Note: the PDK is modified. The flow below ran on ASAP7 with modified .lib files, in which the cells' delays, pin capacitances and power were randomly rescaled. The results are therefore not those of the original ASAP7. The other PDK files (.lef, .gds, wire RC) are unchanged.

<file path="config.mk">
export PLATFORM = asap7
export DESIGN_NAME = seq_pattern_gen
export DESIGN_NICKNAME = d
export VERILOG_FILES = /design/src/rtl/seq_gen_pkg.sv /design/src/rtl/seq_pattern_gen.sv
export SDC_FILE = /design/constraint.sdc
export NUM_CORES = 1
export LEC_CHECK = 0
export ABC_AREA = 1
export BUFFER_PORTS_ARGS = -buffer_cell BUFx2_ASAP7_75t_R
export CAP_MARGIN = 20
export CORE_MARGIN = 1
export CORE_UTILIZATION = 56
export CORNER = TC
export DETAILED_ROUTE_END_ITERATION = 8
export GPL_TIMING_DRIVEN = 0
export PLACE_DENSITY = 0.78
export SYNTH_ARGS = -nofsm -noshare
export SYNTH_HDL_FRONTEND = slang
export SYNTH_SLANG_ARGS = --single-unit
export TC_NLDM_LIB_FILES = /design/modified/asap7sc7p5t_AO_RVT_TT_nldm_211120.lib /design/modified/asap7sc7p5t_INVBUF_RVT_TT_nldm_220122.lib /design/modified/asap7sc7p5t_OA_RVT_TT_nldm_211120.lib /design/modified/asap7sc7p5t_SIMPLE_RVT_TT_nldm_211120.lib /design/modified/asap7sc7p5t_SEQ_RVT_TT_nldm_220123.lib
export TNS_END_PERCENT = 50
</file>
<file path="constraint.sdc">
# times in ps, capacitances in fF
create_clock -name clk -period 330 [get_ports clk]
set_input_delay 16.5 -clock clk [delete_from_list [all_inputs] [get_ports clk]]
set_output_delay 16.5 -clock clk [all_outputs]
set_load 2 [all_outputs]
</file>
<file path="src/rtl/seq_gen_pkg.sv">
// Shared types and constants for the sequence-detector family.
package seq_gen_pkg;

  typedef enum logic [1:0] {
    IDLE = 2'd0,
    SEND = 2'd1,
    GAP  = 2'd2,
    DONE = 2'd3
  } state_t;

  // Default 4-bit pattern; also the target of the 1011 detector benches.
  localparam logic [3:0] DEF_PAT = 4'b1011;

endpackage

</file>
<file path="src/rtl/seq_pattern_gen.sv">
// Serial pattern transmitter: sends a latched pattern MSB-first, a
// programmable number of times, with an optional idle gap between repeats.
module seq_pattern_gen
  import seq_gen_pkg::*;
#(
  parameter int unsigned      PAT_W   = 4,
  parameter int unsigned      CNT_W   = 8,
  parameter logic [PAT_W-1:0] DEF_PAT = PAT_W'(seq_gen_pkg::DEF_PAT)
) (
  input  logic             clk,
  input  logic             reset_n,
  input  logic             start,
  input  logic [PAT_W-1:0] pattern,
  input  logic [CNT_W-1:0] repeat_cnt,
  input  logic [CNT_W-1:0] gap_cnt,
  output logic             busy,
  output logic             dout,
  output logic             dout_valid,
  output logic             pat_last,
  output logic             done
);

  localparam int unsigned      IDX_W   = $clog2(PAT_W);
  localparam logic [IDX_W-1:0] IDX_MAX = IDX_W'(PAT_W - 1);

  state_t           r_state, w_state;
  logic [PAT_W-1:0] r_pat, w_pat;
  logic [IDX_W-1:0] r_idx, w_idx;
  logic [CNT_W-1:0] r_rem, w_rem;
  logic [CNT_W-1:0] r_gap_len, w_gap_len;
  logic [CNT_W-1:0] r_gap, w_gap;
  logic             r_busy, w_busy;
  logic             r_dout, w_dout;
  logic             r_valid, w_valid;
  logic             r_last, w_last;
  logic             r_done, w_done;

  // State, counters, latched parameters and registered outputs.
  always_ff @(posedge clk or negedge reset_n) begin
    if (!reset_n) begin
      r_state   <= IDLE;
      r_pat     <= DEF_PAT;
      r_idx     <= '0;
      r_rem     <= '0;
      r_gap_len <= '0;
      r_gap     <= '0;
      r_busy    <= 1'b0;
      r_dout    <= 1'b0;
      r_valid   <= 1'b0;
      r_last    <= 1'b0;
      r_done    <= 1'b0;
    end else begin
      r_state   <= w_state;
      r_pat     <= w_pat;
      r_idx     <= w_idx;
      r_rem     <= w_rem;
      r_gap_len <= w_gap_len;
      r_gap     <= w_gap;
      r_busy    <= w_busy;
      r_dout    <= w_dout;
      r_valid   <= w_valid;
      r_last    <= w_last;
      r_done    <= w_done;
    end
  end

  // Next-state and counter logic; outputs are decoded from the next state
  // so that the registered outputs line up with the state they describe.
  always_comb begin
    w_state   = r_state;
    w_pat     = r_pat;
    w_idx     = r_idx;
    w_rem     = r_rem;
    w_gap_len = r_gap_len;
    w_gap     = r_gap;
    w_busy    = 1'b0;
    w_dout    = 1'b0;
    w_valid   = 1'b0;
    w_last    = 1'b0;
    w_done    = 1'b0;

    unique case (r_state)
      IDLE, DONE: begin
        if (start) begin
          w_pat     = pattern;
          w_rem     = repeat_cnt;
          w_gap_len = gap_cnt;
          w_idx     = IDX_MAX;
          w_state   = (repeat_cnt == '0) ? DONE : SEND;
        end else begin
          w_state = IDLE;
        end
      end
      SEND: begin
        if (r_idx == '0) begin
          w_rem = r_rem - CNT_W'(1);
          if (r_rem == CNT_W'(1)) begin
            w_state = DONE;
          end else if (r_gap_len == '0) begin
            w_idx = IDX_MAX;
          end else begin
            w_state = GAP;
            w_gap   = r_gap_len;
          end
        end else begin
          w_idx = r_idx - IDX_W'(1);
        end
      end
      GAP: begin
        if (r_gap == CNT_W'(1)) begin
          w_state = SEND;
          w_idx   = IDX_MAX;
        end else begin
          w_gap = r_gap - CNT_W'(1);
        end
      end
      default: w_state = IDLE;
    endcase

    unique case (w_state)
      SEND: begin
        w_busy  = 1'b1;
        w_valid = 1'b1;
        w_dout  = w_pat[w_idx];
        w_last  = (w_idx == '0);
      end
      GAP:     w_busy = 1'b1;
      DONE:    w_done = 1'b1;
      default: ;
    endcase
  end

  assign busy       = r_busy;
  assign dout       = r_dout;
  assign dout_valid = r_valid;
  assign pat_last   = r_last;
  assign done       = r_done;

endmodule

</file>
<file path="asap7_excerpts/config.mk">
# Excerpt of asap7/config.mk
# The design's config.mk overrides what is set with ?=.
export DONT_USE_CELLS          = *x1p*_ASAP7* *xp*_ASAP7*
export DONT_USE_CELLS          += SDF* ICG*
export PLACE_DENSITY ?= 0.60
export MIN_ROUTING_LAYER       ?= M2
export MIN_CLK_ROUTING_LAYER   ?= M4
export MAX_ROUTING_LAYER       ?= M7
</file>
<file path="asap7_excerpts/tech.lef">
# Excerpt of asap7/lef/asap7_tech_1x_201209.lef
LAYER M1
  TYPE ROUTING ;
  DIRECTION VERTICAL ;
  PITCH 0.036 ;
  WIDTH 0.018 ;
END M1
LAYER M2
  TYPE ROUTING ;
  DIRECTION HORIZONTAL ;
  WIDTH 0.018 ;
  PITCH 0.045 0.036 ;
END M2
LAYER M3
  TYPE ROUTING ;
  DIRECTION VERTICAL ;
  PITCH 0.036 ;
  WIDTH 0.018 ;
END M3
LAYER M4
  TYPE ROUTING ;
  DIRECTION HORIZONTAL ;
  PITCH 0.048 ;
  WIDTH 0.024 ;
END M4
LAYER M5
  TYPE ROUTING ;
  DIRECTION VERTICAL ;
  PITCH 0.048 ;
  WIDTH 0.024 ;
END M5
LAYER M6
  TYPE ROUTING ;
  DIRECTION HORIZONTAL ;
  PITCH 0.064 ;
  WIDTH 0.032 ;
END M6
LAYER M7
  TYPE ROUTING ;
  DIRECTION VERTICAL ;
  PITCH 0.064 ;
  WIDTH 0.032 ;
  TYPE ROUTING ;
  DIRECTION VERTICAL ;
END M7
# Excerpt of asap7/lef/asap7sc7p5t_28_R_1x_220121a.lef
SITE asap7sc7p5t
  CLASS CORE ;
  SIZE 0.054 BY 0.270 ;
END asap7sc7p5t
</file>
<file path="asap7_excerpts/setRC.tcl">
# Excerpt of asap7/setRC.tcl
# Resistance in kohm and capacitance in fF, per um of wire. Final timing uses extracted values instead.
set_layer_rc -layer M2 -resistance 4.62311E-02 -capacitance 1.84542E-01
set_layer_rc -layer M3 -resistance 3.63251E-02 -capacitance 1.53955E-01
set_layer_rc -layer M4 -resistance 2.03083E-02 -capacitance 1.89434E-01
set_layer_rc -layer M5 -resistance 1.93005E-02 -capacitance 1.71593E-01
set_layer_rc -layer M6 -resistance 1.18619E-02 -capacitance 1.76146E-01
set_layer_rc -layer M7 -resistance 1.25311E-02 -capacitance 1.47030E-01
set_wire_rc -signal -resistance 3.23151E-02 -capacitance 1.73323E-01
set_wire_rc -clock -resistance 5.13971E-02 -capacitance 1.44549E-01
</file>
<file path="asap7_excerpts/modified/cells.lib">
/* modified .lib: these are not the original PDK's values */
/* An excerpt, not the whole library; the values are the modified ones that the flow read. Cells:
   for some kinds of gate, the type with the most instances after synthesis. It also covers part of
   the worst setup path after synthesis. Some of that path's arcs have their delay table, with only
   the index points near the path's slews and loads. Of an arc's conditions, only those that set its
   delay on the path are kept. Further tables are examples, with their first few index points only.
   Units and nominal conditions, the same in each file, are given once. Other cells, attributes and
   tables are omitted. */
/* /design/modified/asap7sc7p5t_AO_RVT_TT_nldm_211120.lib (modified) */
library (asap7sc7p5t_AO_RVT_TT_nldm_211120) {
  delay_model : table_lookup;
  capacitive_load_unit (1,ff);
  leakage_power_unit : "1pW";
  time_unit : "1ps";
  voltage_unit : "1V";
  input_threshold_pct_fall : 50;
  input_threshold_pct_rise : 50;
  nom_voltage : 0.7;
  output_threshold_pct_fall : 50;
  output_threshold_pct_rise : 50;
  slew_lower_threshold_pct_fall : 10;
  slew_lower_threshold_pct_rise : 10;
  slew_upper_threshold_pct_fall : 90;
  slew_upper_threshold_pct_rise : 90;
  lu_table_template (delay_template_7x7_x1) {
    variable_1 : input_net_transition;
    variable_2 : total_output_net_capacitance;
  }
  power_lut_template (power_template_7x7_x1) {
    variable_1 : input_transition_time;
    variable_2 : total_output_net_capacitance;
  }
  cell (AO21x1_ASAP7_75t_R) {
    area : 0.08748;
    leakage_power () {
      value : 178.36;
    }
    pin (Y) {
      direction : output;
      function : "(A1 * A2) + (B)";
      timing () {
        related_pin : "A1";
        timing_sense : positive_unate;
        timing_type : combinational;
        cell_rise (delay_template_7x7_x1) {
          index_1 ("5, 10, 20");
          index_2 ("0.72, 1.44, 2.88");
          values ( \
            "16.6602, 19.9302, 25.8721", \
            "17.7672, 21.0356, 26.9721", \
            "19.8007, 23.0725, 29.0211" \
          );
        }
      }
      internal_power () {
        related_pin : "B";
        when : "(!A1 * !A2)";
        rise_power (power_template_7x7_x1) {
          index_1 ("5, 10");
          index_2 ("0.72, 1.44, 2.88");
          values ( \
            "0.101072, 0.105126, 0.108445", \
            "0.096912, 0.100737, 0.104178" \
          );
        }
      }
    }
    pin (A1) {
      direction : input;
      capacitance : 0.489302;
    }
    pin (A2) {
      direction : input;
      capacitance : 0.501618;
    }
    pin (B) {
      direction : input;
      capacitance : 0.502249;
    }
  }
}
/* /design/modified/asap7sc7p5t_INVBUF_RVT_TT_nldm_220122.lib (modified) */
library (asap7sc7p5t_INVBUF_RVT_TT_nldm_211120) {
  lu_table_template (delay_template_7x7_x1) {
    variable_1 : input_net_transition;
    variable_2 : total_output_net_capacitance;
  }
  cell (BUFx2_ASAP7_75t_R) {
    area : 0.0729;
    leakage_power () {
      value : 271.488;
    }
    pin (Y) {
      direction : output;
      function : "A";
      timing () {
        related_pin : "A";
        timing_sense : positive_unate;
        timing_type : combinational;
        cell_rise (delay_template_7x7_x1) {
          index_1 ("5, 10, 20");
          index_2 ("1.44, 2.88, 5.76");
          values ( \
            "14.2255, 17.0106, 22.0294", \
            "15.7187, 18.4453, 23.5561", \
            "18.4324, 21.1775, 26.1741" \
          );
        }
      }
    }
    pin (A) {
      direction : input;
      capacitance : 0.448794;
    }
  }
  cell (INVx1_ASAP7_75t_R) {
    area : 0.04374;
    leakage_power () {
      value : 87.9931;
    }
    pin (Y) {
      direction : output;
      function : "!A";
    }
    pin (A) {
      direction : input;
      capacitance : 0.539337;
    }
  }
  cell (INVx2_ASAP7_75t_R) {
    area : 0.05832;
    pin (Y) {
      direction : output;
      function : "!A";
      timing () {
        related_pin : "A";
        timing_sense : negative_unate;
        timing_type : combinational;
        cell_rise (delay_template_7x7_x1) {
          index_1 ("5, 10, 20, 40");
          index_2 ("1.44, 2.88, 5.76");
          values ( \
            "6.5584, 9.50889, 15.3567", \
            "8.36214, 11.2993, 17.1102", \
            "11.1814, 14.9674, 20.9883", \
            "15.0176, 20.2843, 28.0893" \
          );
        }
      }
    }
    pin (A) {
      direction : input;
      capacitance : 1.03774;
    }
  }
  cell (INVx4_ASAP7_75t_R) {
    area : 0.08748;
    pin (Y) {
      direction : output;
      function : "!A";
      timing () {
        related_pin : "A";
        timing_sense : negative_unate;
        timing_type : combinational;
        cell_rise (delay_template_7x7_x1) {
          index_1 ("10, 20, 40");
          index_2 ("2.88, 5.76, 11.52");
          values ( \
            "8.45519, 11.4156, 17.2191", \
            "11.253, 15.0991, 21.1721", \
            "15.1137, 20.4086, 28.3089" \
          );
        }
      }
    }
    pin (A) {
      direction : input;
      capacitance : 2.03271;
    }
  }
}
/* /design/modified/asap7sc7p5t_OA_RVT_TT_nldm_211120.lib (modified) */
library (asap7sc7p5t_OA_RVT_TT_nldm_211120) {
  lu_table_template (delay_template_7x7_x1) {
    variable_1 : input_net_transition;
    variable_2 : total_output_net_capacitance;
  }
  cell (OAI21x1_ASAP7_75t_R) {
    area : 0.11664;
    leakage_power () {
      value : 155.494;
    }
    pin (Y) {
      direction : output;
      function : "(!A1 * !A2) + (!B)";
      timing () {
        related_pin : "B";
        timing_sense : negative_unate;
        timing_type : combinational;
        when : "(!A1 * A2)";
        cell_fall (delay_template_7x7_x1) {
          index_1 ("5, 10, 20");
          index_2 ("0.72, 1.44, 2.88");
          values ( \
            "6.7465, 8.52382, 11.9489", \
            "8.04864, 9.74365, 13.2035", \
            "10.1828, 12.3052, 15.8859" \
          );
        }
      }
    }
    pin (A1) {
      direction : input;
      capacitance : 1.25701;
    }
    pin (A2) {
      direction : input;
      capacitance : 1.07632;
    }
    pin (B) {
      direction : input;
      capacitance : 1.41328;
    }
  }
}
/* /design/modified/asap7sc7p5t_SIMPLE_RVT_TT_nldm_211120.lib (modified) */
library (asap7sc7p5t_SIMPLE_RVT_TT_nldm_211120) {
  lu_table_template (delay_template_7x7_x1) {
    variable_1 : input_net_transition;
    variable_2 : total_output_net_capacitance;
  }
  power_lut_template (power_template_7x7_x1) {
    variable_1 : input_transition_time;
    variable_2 : total_output_net_capacitance;
  }
  cell (AND2x2_ASAP7_75t_R) {
    area : 0.08748;
    leakage_power () {
      value : 325.036;
    }
    pin (Y) {
      direction : output;
      function : "(A * B)";
    }
    pin (A) {
      direction : input;
      capacitance : 0.502659;
    }
    pin (B) {
      direction : input;
      capacitance : 0.547375;
    }
  }
  cell (AND2x4_ASAP7_75t_R) {
    area : 0.1458;
    pin (Y) {
      direction : output;
      function : "(A * B)";
      timing () {
        related_pin : "A";
        timing_sense : positive_unate;
        timing_type : combinational;
        cell_rise (delay_template_7x7_x1) {
          index_1 ("20, 40, 80");
          index_2 ("2.88, 5.76");
          values ( \
            "25.4697, 29.5219", \
            "29.6885, 33.8681", \
            "35.7814, 40.0203" \
          );
        }
      }
    }
    pin (A) {
      direction : input;
      capacitance : 1.06373;
    }
    pin (B) {
      direction : input;
      capacitance : 1.02587;
    }
  }
  cell (NAND2x1_ASAP7_75t_R) {
    area : 0.08748;
    leakage_power () {
      value : 168.786;
    }
    pin (Y) {
      direction : output;
      function : "(!A) + (!B)";
    }
    pin (A) {
      direction : input;
      capacitance : 0.980281;
    }
    pin (B) {
      direction : input;
      capacitance : 0.980428;
    }
  }
  cell (NAND2x2_ASAP7_75t_R) {
    area : 0.1458;
    pin (Y) {
      direction : output;
      function : "(!A) + (!B)";
      timing () {
        related_pin : "B";
        timing_sense : negative_unate;
        timing_type : combinational;
        cell_rise (delay_template_7x7_x1) {
          index_1 ("10, 20");
          index_2 ("1.44, 2.88, 5.76");
          values ( \
            "12.354, 16.0148, 23.0669", \
            "16.141, 20.3032, 27.3617" \
          );
        }
      }
    }
    pin (A) {
      direction : input;
      capacitance : 1.90283;
    }
    pin (B) {
      direction : input;
      capacitance : 2.01912;
    }
  }
  cell (NOR2x1_ASAP7_75t_R) {
    area : 0.08748;
    leakage_power () {
      value : 139.507;
    }
    pin (Y) {
      direction : output;
      function : "(!A * !B)";
      internal_power () {
        related_pin : "B";
        rise_power (power_template_7x7_x1) {
          index_1 ("5, 10");
          index_2 ("0.72, 1.44, 2.88");
          values ( \
            "0.255451, 0.260457, 0.264055", \
            "0.247352, 0.255055, 0.257192" \
          );
        }
      }
    }
    pin (A) {
      direction : input;
      capacitance : 0.761034;
    }
    pin (B) {
      direction : input;
      capacitance : 0.773057;
    }
  }
  cell (NOR2x2_ASAP7_75t_R) {
    area : 0.1458;
    pin (Y) {
      direction : output;
      function : "(!A * !B)";
      timing () {
        related_pin : "B";
        timing_sense : negative_unate;
        timing_type : combinational;
        cell_fall (delay_template_7x7_x1) {
          index_1 ("10, 20");
          index_2 ("2.88, 5.76");
          values ( \
            "10.3503, 14.6854", \
            "13.3011, 17.8148" \
          );
        }
      }
    }
    pin (A) {
      direction : input;
      capacitance : 1.4674;
    }
    pin (B) {
      direction : input;
      capacitance : 1.55863;
    }
  }
  cell (OR3x1_ASAP7_75t_R) {
    area : 0.08748;
    leakage_power () {
      value : 176.828;
    }
    pin (Y) {
      direction : output;
      function : "(A) + (B) + (C)";
      timing () {
        related_pin : "A";
        timing_sense : positive_unate;
        timing_type : combinational;
        cell_rise (delay_template_7x7_x1) {
          index_1 ("5, 10, 20");
          index_2 ("0.72, 1.44");
          values ( \
            "9.84548, 12.1101", \
            "11.0855, 13.3458", \
            "13.213, 15.4788" \
          );
        }
      }
    }
    pin (A) {
      direction : input;
      capacitance : 0.609254;
    }
    pin (B) {
      direction : input;
      capacitance : 0.569654;
    }
    pin (C) {
      direction : input;
      capacitance : 0.569948;
    }
  }
  cell (TIEHIx1_ASAP7_75t_R) {
    area : 0.04374;
    leakage_power () {
      value : 1.47308;
    }
    pin (H) {
      direction : output;
      function : "1";
    }
  }
  cell (XOR2x2_ASAP7_75t_R) {
    area : 0.16038;
    leakage_power () {
      value : 416.373;
    }
    pin (Y) {
      direction : output;
      function : "(A * !B) + (!A * B)";
      timing () {
        related_pin : "A";
        timing_sense : positive_unate;
        timing_type : combinational;
        when : "!B";
        cell_rise (delay_template_7x7_x1) {
          index_1 ("5, 10, 20");
          index_2 ("1.44, 2.88");
          values ( \
            "24.1892, 28.2916", \
            "25.4559, 29.5555", \
            "27.8047, 31.8852" \
          );
        }
      }
    }
    pin (A) {
      direction : input;
      capacitance : 0.994504;
    }
    pin (B) {
      direction : input;
      capacitance : 1.04979;
    }
  }
}
/* /design/modified/asap7sc7p5t_SEQ_RVT_TT_nldm_220123.lib (modified) */
library (asap7sc7p5t_SEQ_RVT_TT_nldm_220123) {
  lu_table_template (delay_template_7x7) {
    variable_1 : input_net_transition;
    variable_2 : total_output_net_capacitance;
  }
  power_lut_template (passive_power_template_7x1) {
    variable_1 : input_transition_time;
  }
  cell (DFFASRHQNx1_ASAP7_75t_R) {
    area : 0.37908;
    leakage_power () {
      value : 320.296;
    }
    pin (QN) {
      direction : output;
      function : "IQN";
      timing () {
        related_pin : "CLK";
        timing_sense : non_unate;
        timing_type : rising_edge;
        cell_fall (delay_template_7x7) {
          index_1 ("5, 10");
          index_2 ("1.44, 2.88, 5.76");
          values ( \
            "41.8558, 48.3956, 58.0646", \
            "43.0977, 49.6407, 59.3096" \
          );
        }
      }
    }
    pin (CLK) {
      direction : input;
      capacitance : 0.342545;
      internal_power () {
        when : "(!D * !RESETN * !SETN * !QN)";
        rise_power (passive_power_template_7x1) {
          index_1 ("5, 10");
          values ( \
            "0.280365, 0.277313" \
          );
        }
      }
    }
    pin (D) {
      direction : input;
      capacitance : 0.415642;
    }
    pin (RESETN) {
      direction : input;
      capacitance : 0.547445;
    }
    pin (SETN) {
      direction : input;
      capacitance : 0.798793;
    }
    ff (IQN,IQNN) {
      clear : "!SETN";
      clocked_on : "CLK";
      next_state : "!D";
      preset : "!RESETN";
    }
  }
}
</file>
Results with the modified .lib:
### Cells and area after synthesis, for the excerpt's cell types

Instances and area:

| cell type | number | area (sq um) |
|---|---|---|
| NOR2x1 | 54 | 4.724 |
| DFFASRHQNx1 | 37 | 14.026 |
| INVx1 | 35 | 1.531 |
| AO21x1 | 24 | 2.100 |
| NAND2x1 | 18 | 1.575 |
| OAI21x1 | 17 | 1.983 |
| NOR2x2 | 8 | 1.166 |
| OR3x1 | 7 | 0.612 |
| XOR2x2 | 5 | 0.802 |
| INVx2 | 5 | 0.292 |
| BUFx2 | 4 | 0.292 |
| AND2x2 | 2 | 0.175 |
| INVx4 | 2 | 0.175 |
| AND2x4 | 1 | 0.146 |
| NAND2x2 | 1 | 0.146 |
| TIEHIx1 | 1 | 0.044 |
| other types (14) | 47 | 5.861 |
| all cells | 268 | 35.648 |

### Worst setup path after synthesis, arc by arc

OpenSTA, ideal clock, no wires.

| start of the path | value |
|---|---|
| kind | register to register |
| clock arrival at the launching flip-flop | 0.0 ps |

Arcs:

| cell type | pins | edges | input transition (ps) | load capacitance (fF) | arc delay (ps) | arrival at the output (ps) |
|---|---|---|---|---|---|---|
| DFFASRHQNx1 | CLK to QN | rise to fall | 0.0 | 4.81 | 53.6 | 53.6 |
| INVx2 | A to Y | fall to rise | 36.3 | 1.56 | 14.7 | 68.4 |
| NOR2x2 | B to Y | rise to fall | 16.4 | 5.31 | 16.0 | 84.4 |
| INVx4 | A to Y | fall to rise | 23.9 | 7.56 | 18.1 | 102.5 |
| AND2x4 | A to Y | rise to rise | 22.3 | 2.10 | 24.8 | 127.4 |
| NOR2x1 | A to Y | rise to fall | 12.1 | 2.28 | 14.6 | 142.0 |
| INVx2 | A to Y | fall to rise | 18.8 | 1.41 | 10.8 | 152.8 |
| OAI21x1 | B to Y | rise to fall | 11.6 | 2.56 | 12.9 | 165.6 |
| NOR2x2 | B to Y | fall to rise | 18.9 | 5.68 | 18.9 | 184.6 |
| INVx2 | A to Y | rise to fall | 27.1 | 4.17 | 17.3 | 201.8 |
| NAND2x2 | B to Y | fall to rise | 19.8 | 0.42 | 13.1 | 215.0 |

| end of the path | value |
|---|---|
| data arrival time | 215.0 ps |
| required time | 311.5 ps |
| setup slack | 96.6 ps |

Results with the modified .lib:
==> summary.txt <==
Outcome
  – Status: complete, no violations

Floorplan
  – DIE WIDTH: 9.98 um
  – # rows: 29
  – Initial core utilization: 0.574
  – IO Count: 28
  – Die H: 9.98 um
  – Core Area: 62.2 um^2
  – Die area: 99.6 um^2

Setup path
  – Critical path type: reg -> reg
  – Startpoint types: flop
  – Crit-path max FO: 8
  – RR Startpoint: r_state[0]
  – Worst reg2reg endpoint: busy
  – WP data required: 358 ps
  – Worst path arrival time: 277 ps
  – CP endpoint kind: flop
  – Reg2reg setup slack: 81 ps
  – Worst-case reg-to-reg path depth: 10

Pwr
  – Pleak: 55.2 nW
  – PD cells: 3990 nW/um^2
  – Maximum VDD drop: 1.62 mV
  – Total power: 0.168 mW

Yosys
  – Most used flip-flop cell after synthesis: DFFASRHQNx1
  – Cell area after synthesis: 35.6 um^2
  – Synth Instances: 268
  – Average size of a mapped cell: 0.133 um^2
  – Synth cell types: 30
  – Warnings from Yosys: 1
  – FFs w/ async S/R, synth: 1.00
  – Sequential area share after synthesis: 0.393
  – Yosys reg bits: 37

Placed design
  – HPWL after DPL: 439 um
  – PortBufs: 27
  – Routability Congestion: 0.544

STA
  – Fmax: 4010 MHz
  – Hold Vio Cnt, Final: 0
  – Worst Tran Pin Value: 110 ps
  – Setup tns final: 0 ps
  – Hold WS: 7.13 ps
  – RSZ-0062 raised after global routing: false
  – Setup Viol. Count Final: 0
  – Fin. max-slew vios: 0
  – Clock Skew: 3.64 ps
  – Slew headroom: 0.655
  – Crit path time final: 249 ps
  – Period utilization: 0.755

Clock tree
  – CTS sink cnt: 37
  – Max H-tree Level: 2
  – Number of post-CTS setup repair buffers: 0
  – Clk root buf: BUFx2
  – CTS tree: done
  – PostCTS Resize Cnt: 0
  – CTS clock-pin slew for the worst setup and hold paths: 23 ps
  – Clock latency on the worst-skew pair: 39 ps
  – Number of CTS-inserted buffers: 5
  – CTS Buffer Depth: 2

Global routing
  – Layer with the highest usage: M2
  – GRT M3 Usage: 0.147
  – M2 Use GR: 0.174
  – Grt ovf: 0
  – Global-route wire length before repair: 960 um
  – Vias in the first global route: 2252
  – GRT Overall Usage: 0.0750
  – M4 Track Usage GR: 0.0300
  – Largest net degree at the start of global routing: 38

Drt
  – Wire length on M2: 227 um
  – Vias per cell: 5.90
  – M4 wire len: 52 um
  – Routed Antenna Nets: 0
  – Initial DRC count: 31
  – Routed wl M3: 280 um
  – Via count: 2401
  – WL per Instance: 1.40 um
  – Routed WL: 571 um
  – Remaining DRCs: 0
  – First-pass DRT Iterations: 4

Job
  – Max-Cap Viols: 0

Finish
  – Synthesis-to-layout area growth: 18.3%
  – Ant. Diodes: 0
  – Final core utilization: 0.679
  – Share of layout cells above drive strength 1: 0.266
  – Layout filler cell count: 369
  – Post-layout nets: 373

Worst hold path
  – Tightest Hold Check Type: in -> async
## flip-flops by register name, indices dropped and copies added (netlist names)
| register | cells |
|---|---|
| r_gap | 8 |
| r_gap_len | 8 |
| r_rem | 8 |
| r_pat | 4 |
| r_idx | 2 |
| r_state | 2 |
| busy | 1 |
| done | 1 |
| dout | 1 |
| dout_valid | 1 |
| pat_last | 1 |
## cells in the final DEF, fill, tap and decap left out, types with 5 or more instances in the layout
master       netlist  final
XOR2x2             5      5
NAND2x1           18     18
OR3x1              7      7
AO21x1            24     24
TIEHIx1            1     37
INVx1             35     35
BUFx2              4     48
INVx2              5      6
NOR2x2             8      8
AOI21x1            8      8
NOR2x1            54     54
OA21x2             6      6
DFFASRHQNx1       37     37
OAI21x1           17     17
NOR3x1             8      8
## synthesized netlist by cell type, types with 2 or more instances
| cell | count | area share |
|---|---|---|
| NOR2x1 | 54 | 0.13 |
| DFFASRHQNx1 | 37 | 0.39 |
| INVx1 | 35 | 0.043 |
| AO21x1 | 24 | 0.059 |
| NAND2x1 | 18 | 0.044 |
| OAI21x1 | 17 | 0.056 |
| AOI21x1 | 8 | 0.026 |
| NOR2x2 | 8 | 0.033 |
| NOR3x1 | 8 | 0.036 |
| OR3x1 | 7 | 0.017 |
| OA21x2 | 6 | 0.017 |
| INVx2 | 5 | 0.0082 |
| XOR2x2 | 5 | 0.022 |
| BUFx2 | 4 | 0.0082 |
| INVx3 | 4 | 0.0082 |
| OAI22x1 | 4 | 0.016 |
| OR2x2 | 4 | 0.0098 |
| AND2x2 | 2 | 0.0049 |
| AO22x1 | 2 | 0.0074 |
| AO22x2 | 2 | 0.0082 |
| AOI22x1 | 2 | 0.0082 |
| BUFx6f | 2 | 0.0082 |
| INVx4 | 2 | 0.0049 |
| OR4x1 | 2 | 0.0057 |
## cell families (layout without fill, tap and decap cells)
| group | Yosys count | after routing | synth area share |
|---|---|---|---|
| AO/OA/AOI/OAI | 66 | 66 | 0.201 |
| XOR/XNOR | 5 | 5 | 0.0225 |
| buffers and inverters | 53 | 98 | 0.0879 |
| AND/OR/NAND/NOR | 106 | 106 | 0.294 |
| other | 1 | 37 | 0.00123 |
| flip-flops | 37 | 37 | 0.393 |
## critical path, cell delays in order (launching register included)
cell and delay [ps]:
DFFASRHQNx1 60, INVx2 16, NOR2x2 17, INVx4 20, AND2x4 26, NOR2x1 15, INVx2 11, OAI21x1 13
NOR2x2 21, INVx2 20, NAND2x2 15
## per-layer routing
metal | share of wire | vias to the layer above
M1 | - | 971
M2 | 0.40 | 1317
M3 | 0.49 | 98
M4 | 0.091 | 15
M5 | 0.019 | 0
M6 | 0 | 0
M7 | 0 | -
## cell type report
cell class                      instances  area [um^2]  share of cell area
Tie cell                               37         1.62              0.0384
Sequential cell                        37         14.0               0.333
Tap cell                               58         1.69              0.0401
Clock buffer                            5        0.365             0.00864
Multi-Input combinational cell        177         18.4               0.437
Timing Repair Buffer                   39         2.84              0.0674
Buffer                                  7        0.846              0.0200
Inverter                               46         2.29              0.0543
Clock inverter                          1       0.0583             0.00138
## metrics by stage
| step | cell area (um^2) | instances | worst slack (ps) |
|---|---|---|---|
| 3_3_place_gp | 40.9 | 389 | 80.2 |
| 5_1_grt | 42.2 | 407 | 68.7 |
| 2_1_floorplan | 37.2 | 304 | 96.6 |
| 6_report | 42.2 | 407 | 80.9 |
| 4_1_cts | 42.1 | 406 | 81.4 |
| 3_5_place_dp | 40.9 | 389 | 77.3 |
## timing repair
action | CTS | global route
hold buffers | 11 | 1
hold endpoints to repair | 11 | 3
setup endpoints to repair | 0 | 0
## where the power goes
group | switching (mW) | total (mW) | internal (mW)
Clock | 0.0329 | 0.0520 | 0.0190
Combinational | 0.00861 | 0.0173 | 0.00866
Sequential | 0.000683 | 0.0992 | 0.0985
Total | 0.0422 | 0.168 | 0.126
## how the worst max path moves through the flow
stage	startpoint	end	slack [ps]	depth (start not counted)
CTS	r_state[0]	busy	81	10
detailed placement	r_state[0]	busy	77	10
finish	r_state[0]	busy	81	10
global route	r_state[0]	busy	69	10
global placement	r_state[1]	busy	80	9
floorplan	r_state[0]	busy	97	10
Note: power is estimated with default switching activity, not from simulation.
